File: src/rtl/pc_update_unit.sv
// Multicycle PC sequencer: drives an external combinational adder with pc and +1 or a
// sign-extended branch offset, captures the sum, then commits it to pc with a done pulse.
module pc_update_unit #(
  parameter int                DATA_W   = 8,
  parameter int                IMM_W    = 4,
  parameter logic [DATA_W-1:0] RESET_PC = '0
) (
  input  logic              clock,
  input  logic              reset,
  input  logic              op_valid,
  output logic              op_ready,
  input  logic [1:0]        op_code,
  input  logic [IMM_W-1:0]  imm,
  input  logic              flag_z,
  input  logic              flag_n,
  output logic [DATA_W-1:0] add_in1,
  output logic [DATA_W-1:0] add_in2,
  input  logic [DATA_W-1:0] add_out,
  output logic [DATA_W-1:0] pc,
  output logic              done,
  output logic              taken
);

  // state  | meaning
  // S_IDLE | waiting for a request; op_ready high
  // S_CALC | adder driven with pc and +1/offset; sum captured on exit
  // S_WB   | captured sum committed to pc on exit, done pulsed
  typedef enum logic [1:0] {S_IDLE, S_CALC, S_WB} state_t;

  localparam logic [1:0] OP_INC = 2'b00;
  localparam logic [1:0] OP_BR  = 2'b01;
  localparam logic [1:0] OP_BZ  = 2'b10;

  state_t              state, state_nxt;
  logic [1:0]          op_r;
  logic [IMM_W-1:0]    imm_r;
  logic                flag_z_r, flag_n_r;
  logic [DATA_W-1:0]   pc_next;
  logic                taken_r;
  logic                take;
  logic [DATA_W-1:0]   imm_sext;

  always_ff @(posedge clock or posedge reset) begin
    if (reset) state <= S_IDLE;
    else       state <= state_nxt;
  end

  always_comb begin
    state_nxt = state;
    case (state)
      S_IDLE:  if (op_valid) state_nxt = S_CALC;
      S_CALC:  state_nxt = S_WB;
      S_WB:    state_nxt = S_IDLE;
      default: state_nxt = S_IDLE;
    endcase
  end

  // Decision uses only latched operands so late flag/imm changes cannot leak in.
  always_comb begin
    case (op_r)
      OP_INC:  take = 1'b0;
      OP_BR:   take = 1'b1;
      OP_BZ:   take = flag_z_r;
      default: take = flag_n_r;
    endcase
  end

  assign imm_sext = {{(DATA_W-IMM_W){imm_r[IMM_W-1]}}, imm_r};

  always_comb begin
    op_ready = (state == S_IDLE);
    add_in1  = pc;
    add_in2  = '0;
    if (state == S_CALC) add_in2 = take ? imm_sext : DATA_W'(1);
  end

  always_ff @(posedge clock or posedge reset) begin
    if (reset) begin
      op_r     <= '0;
      imm_r    <= '0;
      flag_z_r <= 1'b0;
      flag_n_r <= 1'b0;
      pc_next  <= '0;
      taken_r  <= 1'b0;
      pc       <= RESET_PC;
      done     <= 1'b0;
      taken    <= 1'b0;
    end else begin
      done <= 1'b0;
      case (state)
        S_IDLE: begin
          if (op_valid) begin
            op_r     <= op_code;
            imm_r    <= imm;
            flag_z_r <= flag_z;
            flag_n_r <= flag_n;
          end
        end
        S_CALC: begin
          pc_next <= add_out;
          taken_r <= take;
        end
        S_WB: begin
          pc    <= pc_next;
          done  <= 1'b1;
          taken <= taken_r;
        end
        default: ;
      endcase
    end
  end

endmodule
File: config.mk
export PLATFORM = asap7
export DESIGN_NAME = pc_update_unit
export DESIGN_NICKNAME = d
export VERILOG_FILES = /design/src/rtl/pc_update_unit.sv
export SDC_FILE = /design/constraint.sdc
export NUM_CORES = 1
export LEC_CHECK = 0
export BUFFER_PORTS_ARGS = -buffer_cell BUFx2_ASAP7_75t_R
export CELL_PAD_IN_SITES_DETAIL_PLACEMENT = 0
export CELL_PAD_IN_SITES_GLOBAL_PLACEMENT = 1
export CORE_ASPECT_RATIO = 0.7
export CORE_MARGIN = 1
export CORE_UTILIZATION = 25
export CORNER = TC
export CTS_CLUSTER_DIAMETER = 10
export DETAILED_ROUTE_END_ITERATION = 16
export MAX_ROUTING_LAYER = M5
export PLACE_DENSITY = 0.55
export SLEW_MARGIN = 20
export SYNTH_ARGS = -nofsm -noshare
export SYNTH_HDL_FRONTEND = slang
export SYNTH_SLANG_ARGS = --single-unit
File: constraint.sdc
# times in ps, capacitances in fF
create_clock -name clock -period 270 [get_ports clock]
set_input_delay 13.5 -clock clock [delete_from_list [all_inputs] [get_ports clock]]
set_output_delay 13.5 -clock clock [all_outputs]
set_load 1 [all_outputs]
==> metrics.md, run 1 <==
| Metric | Value |
|---|---|
| Drt first-iter violations | `41` |
| Crit end category | `output port` |
| Drt pass-1 iters | `2` |
| Crit path DAT | `~250 ps` |
| Reg2Reg Setup Slack | `between 50 and 60 ps` |
| Max_slew headroom | `0.709` |
| Tcrit/Tclk final | `0.963` |
| Worst Tran Pin Value | `93.0 ps` |
| Post-route setup slack | `10.1 ps` |
| Total vias in the final route | `1368` |
| FF-to-FF End | `flag_n_r` |
| Worst r2r path cells | `5` |
| Post-Syn Area | `around 20 um2` |
| Core ar. | `77.6 um2` |
| # diodes | `0` |
| Crit path time final | `between 200 and 300 ps` |
| Ranking of synthesized cells by area | `DFFASRHQNx1 (55%), OA21x2 (12%), INVx1 (5.4%)` |
| Max-cap violation count | `0` |
| Congestion Overflow GR | `0` |
| Post-DRT Antenna Nets | `0` |
| Wirelength per Cell | `~1.4 um` |
| Final hold vios | `0` |
| CTS sink count | `29` |
| Yosys top cell by area | `DFFASRHQNx1` |
| Max Slew Vio Count | `0` |
| Final WL | `385 um` |
| Fmax | `roughly 3800 MHz` |
| Area grow syn2layout | `35.6%` |
| Synth Register Bits | `29` |
| Die area | `121 um2` |
| Die height | `9.50 um` |
| Leakage power | `18.6 nW` |
| Hold Path Class | `in2reg` |
| WHS Path Cells | `3` |
| HPWL after DPL | `approximately 280 um` |
| Hold endpoint | `pc_next[0]` |
| Req. time, crit path | `roughly 260 ps` |
| Vias per inst | `5.01` |
| Initial Util | `0.259` |
| Die W | `~13 um` |
| Setup TNS | `0 ps` |
| Rows | `27` |
| Ys async rst share | `1.00` |
| H-tree depth | `2` |
| Crit path max fanout | `5` |
| CTS max path bufs | `2` |
| Main synth FF type | `DFFASRHQNx1` |
| Final setup viols | `0` |
| Hold Crit Start | `add_out[0]` |
| First-pass GRT wire length | `632 um` |
| Io pins | `46` |
| Critical path origin | `op_r[1]` |
| R2R Path Start | `state[1]` |
| Final GP Congestion | `roughly 0.5` |
| Number of port buffers | `45` |
| Share of cells above drive strength 1 | `0.493` |
| Power density cells | `between 15000 and 20000 nW/um2` |
| RSZ-0062 raised after global routing | `false` |
| List of most frequent post-synthesis cells | `DFFASRHQNx1 (29), INVx1 (25), OA21x2 (24)` |
| TritonCTS clock tree | `built` |
| Pre-CTS WS | `50.3 ps` |
| Largest net degree at the start of global routing | `30` |
| CTS clock-pin slew for the worst setup and hold paths | `20 ps` |
| Worst Skew | `between 2 and 3 ps` |
| Synthesized area per cell | `0.148 um2` |
| TritonCTS buffer count | `5` |
| Number of nets in the layout | `237` |
| Worst hold slack | `approximately 3.6 ps` |
| # fillers | `430` |
| CP startpoint kind | `flop` |
| Post-CTS sizing | `0` |
| # DRC | `0` |
| Run status | `complete, no violations` |
| Root Buffer | `BUFx4` |
| VDD IR max | `around 4.1 mV` |
| Clk Latency, worst-skew pair | `53 ps` |
| Syn. warnings | `1` |
| WS Path Type | `reg2out` |
| Synth cell types | `20` |
| Top-count cell post-synth | `DFFASRHQNx1` |
| Cells after Synth | `approximately 140` |
| Synth top area share | `0.547` |
| Register area share after synthesis | `0.547` |
| Number of global-route vias before repair | `between 1000 and 1500` |
| Gr usage total | `0.0548` |
==> registers in the layout, indices dropped and copies added, names as in the netlist, 2 cells and up <==
signal   cells
add_in1      8
imm_r        4
op_r         2
pc_next      8
state        2
==> report_power, final <==
group	switching (W)	internal (W)	total, W
Combinational	0.0000914	0.000109	0.000201
Clock	0.0000435	0.0000734	0.000117
Sequential	0.0000174	0.000184	0.000201
Total	0.000152	0.000367	0.000519
==> layer usage <==
layer / wire length, um / track usage
M7: 0 / -
M6: 0 / -
M5: 29 / 0.0261
M4: 25 / 0.0173
M3: 163 / 0.0751
M2: 165 / 0.0904
==> cell families after synthesis <==
| family | after synthesis | synth area share |
|---|---|---|
| flops | 29 | 0.547 |
| buf+inv | 44 | 0.134 |
| other cells | 1 | 0.00218 |
| compound gates | 38 | 0.199 |
| simple gates | 24 | 0.118 |
==> critical path, cell delays in order, from the launching register on <==
cell and delay (ps):
DFFASRHQNx1 73, OAI21x1 17, OA31x2 39, AND3x1 37, BUFx2 25
==> layout make-up <==
cell class,instances,area (um2),area share
flip-flops and latches,29,11.0,0.403
multi-input cells,62,6.36,0.233
repair buffers,64,4.75,0.174
well taps,54,1.57,0.0578
tie cells,29,1.27,0.0465
inverters,27,1.24,0.0455
clock buffers,8,1.06,0.0391
==> worst max-delay path by stage <==
| stage | end | depth (start not counted) | slack [ps] |
|---|---|---|---|
| 4_1_cts | add_in2[7] | 4 | 7 |
| 3_5_place_dp | add_in1[4] | 3 | 50 |
| 5_1_grt | add_in2[7] | 4 | 0.1 |
| 6_report | add_in2[7] | 4 | 10 |
| 2_1_floorplan | add_in2[4] | 4 | 72 |
| 3_3_place_gp | add_in1[5] | 3 | 52 |
==> repair_timing <==
item                       4_1_cts  5_1_grt
hold buffers                    13        0
setup buffers                    3        1
hold endpoints to repair        37        0
setup endpoints to repair        5        5
==> layout by cell type, fill, tap and decap left out <==
master        n
AND2x2        2
INVx1        25
OAI21x1       1
AND3x1        4
BUFx8         2
BUFx4         5
OR3x1         8
AO21x2        1
INVx3         2
NAND2x1       4
NAND2x2       1
AO21x1        8
OA21x2       24
BUFx3         6
OA31x2        1
BUFx2        58
BUFx10        1
AOI21x1       2
DFFASRHQNx1  29
OR2x2         4
TIEHIx1      29
AOI211x1      1
NAND3x2       1
==> metrics by stage <==
step	instance area, um2	power, W	instances	util
3_5_place_dp	24.9	0.000402	248	0.321
2_1_floorplan	21.3	0.000359	164	-
5_1_grt	27.3	0.000542	273	0.351
4_1_cts	27.2	0.000525	272	0.350
6_report	27.3	0.000519	273	0.351
3_3_place_gp	24.9	0.000401	248	0.321
(Power assumes the default switching activity.)
==> run 2: changes to the inputs <==
--- a/config.mk
+++ b/config.mk
@@ -12,6 +12,7 @@
 export CORE_MARGIN = 1
 export CORE_UTILIZATION = 25
 export CORNER = TC
+export CTS_BUF_LIST = BUFx16f_ASAP7_75t_R
 export CTS_CLUSTER_DIAMETER = 10
 export DETAILED_ROUTE_END_ITERATION = 16
 export MAX_ROUTING_LAYER = M5
==> run 2 against run 1 <==
Net effect: clock power rose by 61%; sequential share of layout area is 0.44 points higher; sequential cell count did not move; cell area down 1.1%; global-route usage down 0.076 points; sequential power increased by 2%; maximum frequency up 0.67%; critical path depth did not move; final cell count fell by 4.8%; via count decreased by 2.1%; die area is the same; total power rose by 13%; critical endpoint unchanged; largest cell class unchanged; highest routed layer unchanged.
==> metrics.md, run 2 (synthesized netlist as in run 1, its figures left out) <==
| Metric | Value |
|---|---|
| Run status | `complete, no violations (unchanged)` |
| Total vias in the final route | `1339 (was 1368)` |
| Max_slew headroom | `0.717 (was 0.709)` |
| Fmax | `3870 MHz (was 3850 MHz)` |
| Vias per inst | `5.15 (was 5.01)` |
| Crit path max fanout | `13 (was 5)` |
| Worst hold slack | `7.73 ps (was 3.60 ps)` |
| R2R Path Start | `state[1] (unchanged)` |
| Crit end category | `output port (unchanged)` |
| Commonest cells after routing, fill and taps aside | `BUFx2 (49), DFFASRHQNx1 (29), TIEHIx1 (29), INVx1 (25), OA21x2 (24) (was BUFx2 (58), DFFASRHQNx1 (29), TIEHIx1 (29), INVx1 (25), OA21x2 (24))` |
| CTS max path bufs | `2 (unchanged)` |
| Crit path DAT | `245 ps (was 246 ps)` |
| # diodes | `0 (unchanged)` |
| Initial Util | `0.259 (unchanged)` |
| Die area | `121 um2 (unchanged)` |
| Clk Latency, worst-skew pair | `39 ps (was 53 ps)` |
| Die height | `9.50 um (unchanged)` |
| Number of port buffers | `45 (unchanged)` |
| CTS sink count | `29 (unchanged)` |
| Crit path time final | `258 ps (was 260 ps)` |
| CP startpoint kind | `flop (unchanged)` |
| Final hold vios | `0 (unchanged)` |
| Worst Tran Pin Value | `90.4 ps (was 93.0 ps)` |
| FF-to-FF End | `add_in1[4] (was flag_n_r)` |
| Power density cells | `21700 nW/um2 (was 19000 nW/um2)` |
| VDD IR max | `6.29 mV (was 4.07 mV)` |
| Number of nets in the layout | `224 (was 237)` |
| Root Buffer | `BUFx16f (was BUFx4)` |
| Post-CTS sizing | `0 (unchanged)` |
| Final setup viols | `0 (unchanged)` |
| Final WL | `381 um (was 385 um)` |
| Post-DRT Antenna Nets | `0 (unchanged)` |
| Final GP Congestion | `0.510 (unchanged)` |
| Gr usage total | `0.0541 (was 0.0548)` |
| Core ar. | `77.6 um2 (unchanged)` |
| Max-cap violation count | `0 (unchanged)` |
| Congestion Overflow GR | `0 (unchanged)` |
| Worst r2r path cells | `3 (was 5)` |
| Drt first-iter violations | `54 (was 41)` |
| Finished Layout Cells | `260 (was 273)` |
| Drt pass-1 iters | `2 (unchanged)` |
| First-pass GRT wire length | `617 um (was 632 um)` |
| Number of global-route vias before repair | `1297 (was 1362)` |
| RSZ-0062 raised after global routing | `false (unchanged)` |
| Max Slew Vio Count | `0 (unchanged)` |
| Die W | `12.7 um (unchanged)` |
| H-tree depth | `2 (unchanged)` |
| Setup TNS | `0 ps (unchanged)` |
| Placed insts | `248 (unchanged)` |
| Tcrit/Tclk final | `0.956 (was 0.963)` |
| Area grow syn2layout | `34.2% (was 35.6%)` |
| Reg2Reg Setup Slack | `48 ps (was 54 ps)` |
| CTS clock-pin slew for the worst setup and hold paths | `9 ps (was 20 ps)` |
| Worst Skew | `1.88 ps (was 2.88 ps)` |
| TritonCTS clock tree | `built (unchanged)` |
| # DRC | `0 (unchanged)` |
| Most common cell after layout, fill and taps aside | `BUFx2 (unchanged)` |
| # fillers | `410 (was 430)` |
| Wirelength per Cell | `1.47 um (was 1.41 um)` |
| Largest net degree at the start of global routing | `30 (unchanged)` |
| HPWL after DPL | `277 um (unchanged)` |
| Slowest cell on the critical path | `DFFASRHQNx1 (unchanged)` |
| WS Path Type | `reg2out (unchanged)` |
| Share of cells above drive strength 1 | `0.461 (was 0.493)` |
| Leakage power | `18.8 nW (was 18.6 nW)` |
| Power consumption | `0.000586 W (was 0.000519 W)` |
| Io pins | `46 (unchanged)` |
| TritonCTS buffer count | `5 (unchanged)` |
| Req. time, crit path | `257 ps (about the same)` |
| Hold Path Class | `in2async (was in2reg)` |
| Rows | `27 (unchanged)` |
| Crit path cell chain | `INVx1 > AND2x2 > AND3x1 > BUFx2 (was OAI21x1 > OA31x2 > AND3x1 > BUFx2)` |
| Max stage delay on crit path | `73 ps (about the same)` |
==> run 2: worst max-delay path: cells and delay by family, from the launching register on <==
kind,cells,cell delay [ps]
buffers and inverters,2,47
flip-flops,1,73
AND/OR/NAND/NOR,2,84
==> run 2: worst max path at each step <==
stage | startpoint | to | slack, ps | cells past startpoint
global route | state[0] | add_in2[7] | 4 | 4
CTS | state[0] | add_in2[7] | 9 | 4
global placement | state[1] | add_in1[5] | 52 | 3
floorplan | state[0] | add_in2[4] | 72 | 4
detailed placement | state[1] | add_in1[4] | 50 | 3
finish | state[0] | add_in2[7] | 12 | 4
==> run 2: power breakdown <==
| group | leakage, nW | internal (W) | total (W) | switching [W] |
|---|---|---|---|---|
| Combinational | 10.7 | 0.000104 | 0.000192 | 0.0000880 |
| Clock | 2.71 | 0.000130 | 0.000188 | 0.0000583 |
| Sequential | 5.42 | 0.000186 | 0.000205 | 0.0000194 |
==> run 2: final cells by class <==
class,count,area [um2],share of cell area
sequential,29,11.0,0.408
multi-input combinational,62,6.36,0.236
timing repair buffer,51,3.75,0.139
clock buffer,5,1.60,0.0595
tap,54,1.57,0.0584
tie,29,1.27,0.0471
inverter,27,1.24,0.0460
clock inverter,3,0.175,0.00649
==> run 2: stage by stage <==
step | setup slack [ps] | instance area [um2] | utilization
detailed placement | 50.3 | 24.9 | 0.321
finish | 11.8 | 27.0 | 0.348
floorplan | 71.8 | 21.3 | -
global route | 3.67 | 27.0 | 0.348
CTS | 8.83 | 27.0 | 0.348
global placement | 51.9 | 24.9 | 0.321
==> run 2: per-layer routing <==
layer | GRT usage | vias up | share of wire | routed length, um
M4 | 0.0176 | 36 | 0.068 | 26
M7 | - | - | 0 | 0
M1 | - | 523 | - | -
M2 | 0.0910 | 710 | 0.43 | 164
M5 | 0.0268 | 0 | 0.079 | 30
M3 | 0.0711 | 70 | 0.42 | 160
M6 | - | 0 | 0 | 0
==> run 2: repair_timing <==
action                                  4_1_cts  5_1_grt
endpoints found under the setup margin        0        0
hold endpoints to repair                      4        0
hold buffers                                  4        0
setup buffers                                 0        0
==> run 3: changes to the inputs <==
--- a/config.mk
+++ b/config.mk
@@ -10,13 +10,13 @@
 export CELL_PAD_IN_SITES_GLOBAL_PLACEMENT = 1
 export CORE_ASPECT_RATIO = 0.7
 export CORE_MARGIN = 1
-export CORE_UTILIZATION = 25
+export CORE_UTILIZATION = 41
 export CORNER = TC
 export CTS_BUF_LIST = BUFx16f_ASAP7_75t_R
 export CTS_CLUSTER_DIAMETER = 10
 export DETAILED_ROUTE_END_ITERATION = 16
 export MAX_ROUTING_LAYER = M5
-export PLACE_DENSITY = 0.55
+export PLACE_DENSITY = 0.81
 export SLEW_MARGIN = 20
 export SYNTH_ARGS = -nofsm -noshare
 export SYNTH_HDL_FRONTEND = slang
==> run 3 against run 2 <==
Net effect: clock power shrank 3%; maximum frequency is 0.56% lower; sequential share of layout area is 0.65 points higher; sequential power hardly changed; highest routed layer unchanged; total power decreased by 1.0%; largest power group unchanged; non-clock buffer count stayed put; clock skew down 0.12 ps; worst hold slack worse by 1.2 ps; largest cell class unchanged; via count fell by 1.1%.
==> metrics.md, run 3 (synthesized netlist as in run 1, its figures left out) <==
| Metric | Value |
|---|---|
| Post-DRT Antenna Nets | `0 (unchanged)` |
| Congestion Overflow GR | `0 (unchanged)` |
| RSZ-0062 raised after global routing | `false (unchanged)` |
| Number of port buffers | `45 (unchanged)` |
| Share of cells above drive strength 1 | `0.454 (was 0.461)` |
| Commonest cells after routing, fill and taps aside | `BUFx2 (49), DFFASRHQNx1 (29), TIEHIx1 (29), INVx1 (26), OA21x2 (24) (was BUFx2 (49), DFFASRHQNx1 (29), TIEHIx1 (29), INVx1 (25), OA21x2 (24))` |
| Leakage power | `18.7 nW (was 18.8 nW)` |
| Vias per inst | `5.36 (was 5.15)` |
| Max_slew headroom | `0.729 (was 0.717)` |
| TritonCTS buffer count | `5 (unchanged)` |
| CTS clock-pin slew for the worst setup and hold paths | `9 ps (about the same)` |
| Crit end category | `output port (unchanged)` |
| Area grow syn2layout | `32.1% (was 34.2%)` |
| Die W | `10.4 um (was 12.7 um)` |
| Hold Path Class | `in2async (unchanged)` |
| Tcrit/Tclk final | `0.962 (was 0.956)` |
| Crit path DAT | `246 ps (was 245 ps)` |
| # DRC | `0 (unchanged)` |
| Wirelength per Cell | `1.38 um (was 1.47 um)` |
| Worst Tran Pin Value | `86.7 ps (was 90.4 ps)` |
| Post-route setup slack | `10.4 ps (was 11.8 ps)` |
| Gr usage total | `0.0723 (was 0.0541)` |
| Worst Skew | `1.76 ps (was 1.88 ps)` |
| Crit path time final | `260 ps (was 258 ps)` |
| DP Area | `24.5 um2 (was 24.9 um2)` |
| Setup TNS | `0 ps (unchanged)` |
| TritonCTS clock tree | `built (unchanged)` |
| Max Slew Vio Count | `0 (unchanged)` |
| First-pass GRT wire length | `560 um (was 617 um)` |
| Run status | `complete, no violations (unchanged)` |
| Number of global-route vias before repair | `1334 (was 1297)` |
| Post-CTS setup buffer count | `0 (unchanged)` |
| Die area | `81.4 um2 (was 121 um2)` |
| Post-CTS sizing | `0 (unchanged)` |
| Crit path max fanout | `13 (unchanged)` |
| Io pins | `46 (unchanged)` |
| Rows | `21 (was 27)` |
| # diodes | `0 (unchanged)` |
| Most common cell after layout, fill and taps aside | `BUFx2 (unchanged)` |
| Initial Util | `0.426 (was 0.259)` |
| Largest net degree at the start of global routing | `30 (unchanged)` |
| # hold bufs at CTS | `4 (unchanged)` |
| CP startpoint kind | `flop (unchanged)` |
| WS Path Type | `reg2out (unchanged)` |
| Number of nets in the layout | `224 (unchanged)` |
| # fillers | `268 (was 410)` |
| CTS max path bufs | `2 (unchanged)` |
| Final setup viols | `0 (unchanged)` |
| Die height | `7.86 um (was 9.50 um)` |
| Root Buffer | `BUFx16f (unchanged)` |
| Total vias in the final route | `1324 (was 1339)` |
| Max-cap violation count | `0 (unchanged)` |
| Fmax | `3850 MHz (was 3870 MHz)` |
| HPWL after DPL | `256 um (was 277 um)` |
| Drt first-iter violations | `19 (was 54)` |
| H-tree depth | `2 (unchanged)` |
| Drt pass-1 iters | `2 (unchanged)` |
| Final WL | `342 um (was 381 um)` |
| Req. time, crit path | `257 ps (about the same)` |
| CTS sink count | `29 (unchanged)` |
| Final GP Congestion | `0.560 (was 0.510)` |
| Pre-CTS WS | `51.0 ps (was 50.3 ps)` |
| Finished Cell Area | `26.5 um2 (was 27.0 um2)` |
| VDD IR max | `6.97 mV (was 6.29 mV)` |
| Final hold vios | `0 (unchanged)` |
| Core ar. | `47.2 um2 (was 77.6 um2)` |
| Power density cells | `21800 nW/um2 (was 21700 nW/um2)` |
| Clk Latency, worst-skew pair | `39 ps (about the same)` |
-- run 3: power breakdown --
group | switching [W] | total (W) | internal [W]
clock | 0.0000540 | 0.000183 | 0.000129
sequential | 0.0000200 | 0.000206 | 0.000186
combinational | 0.0000868 | 0.000191 | 0.000104
-- run 3: critical path, stage by stage (launching register included) --
cell and delay, ps:
DFFASRHQNx1 73, INVx1 24, AND2x2 42, AND3x1 42, BUFx2 25
-- run 3: layout make-up --
| type | instances | area (um2) | area share |
|---|---|---|---|
| Tap cell | 42 | 1.22 | 0.0462 |
| Multi-Input combinational cell | 62 | 6.36 | 0.240 |
| Inverter | 27 | 1.24 | 0.0467 |
| Clock inverter | 2 | 0.102 | 0.00385 |
| Tie cell | 29 | 1.27 | 0.0478 |
| Clock buffer | 5 | 1.60 | 0.0604 |
| Sequential cell | 29 | 11.0 | 0.414 |
| Timing Repair Buffer | 51 | 3.75 | 0.141 |
-- run 3: worst paths after layout --
kind,depth (start not counted),slack (ps),startpoint,to
max,4,10,state[0],add_in2[6]
min reg2reg,1,57,taken,taken
max in group asynchronous,3,237,reset,taken
max reg2reg,3,53,state[1],add_in1[5]
min in group clock,3,14,flag_n,flag_n_r
min,3,6,reset,imm_r[0]
-- run 3: layer usage --
metal,wire length [um],share of wire,GRT usage
M2,131,0.38,0.107
M3,150,0.44,0.101
M4,31,0.091,0.0343
M5,29,0.085,0.0329
M6,0,0,-
M7,0,0,-
-- run 3: metrics by stage --
stage / util / hold slack, ps / power [W] / instances
floorplan: - / 24.2 / 0.000359 / 164
global placement: 0.520 / 40.7 / 0.000398 / 236
detailed placement: 0.520 / 40.9 / 0.000400 / 236
CTS: 0.563 / 9.67 / 0.000584 / 247
global route: 0.563 / 10.9 / 0.000599 / 247
finish: 0.563 / 6.49 / 0.000580 / 247
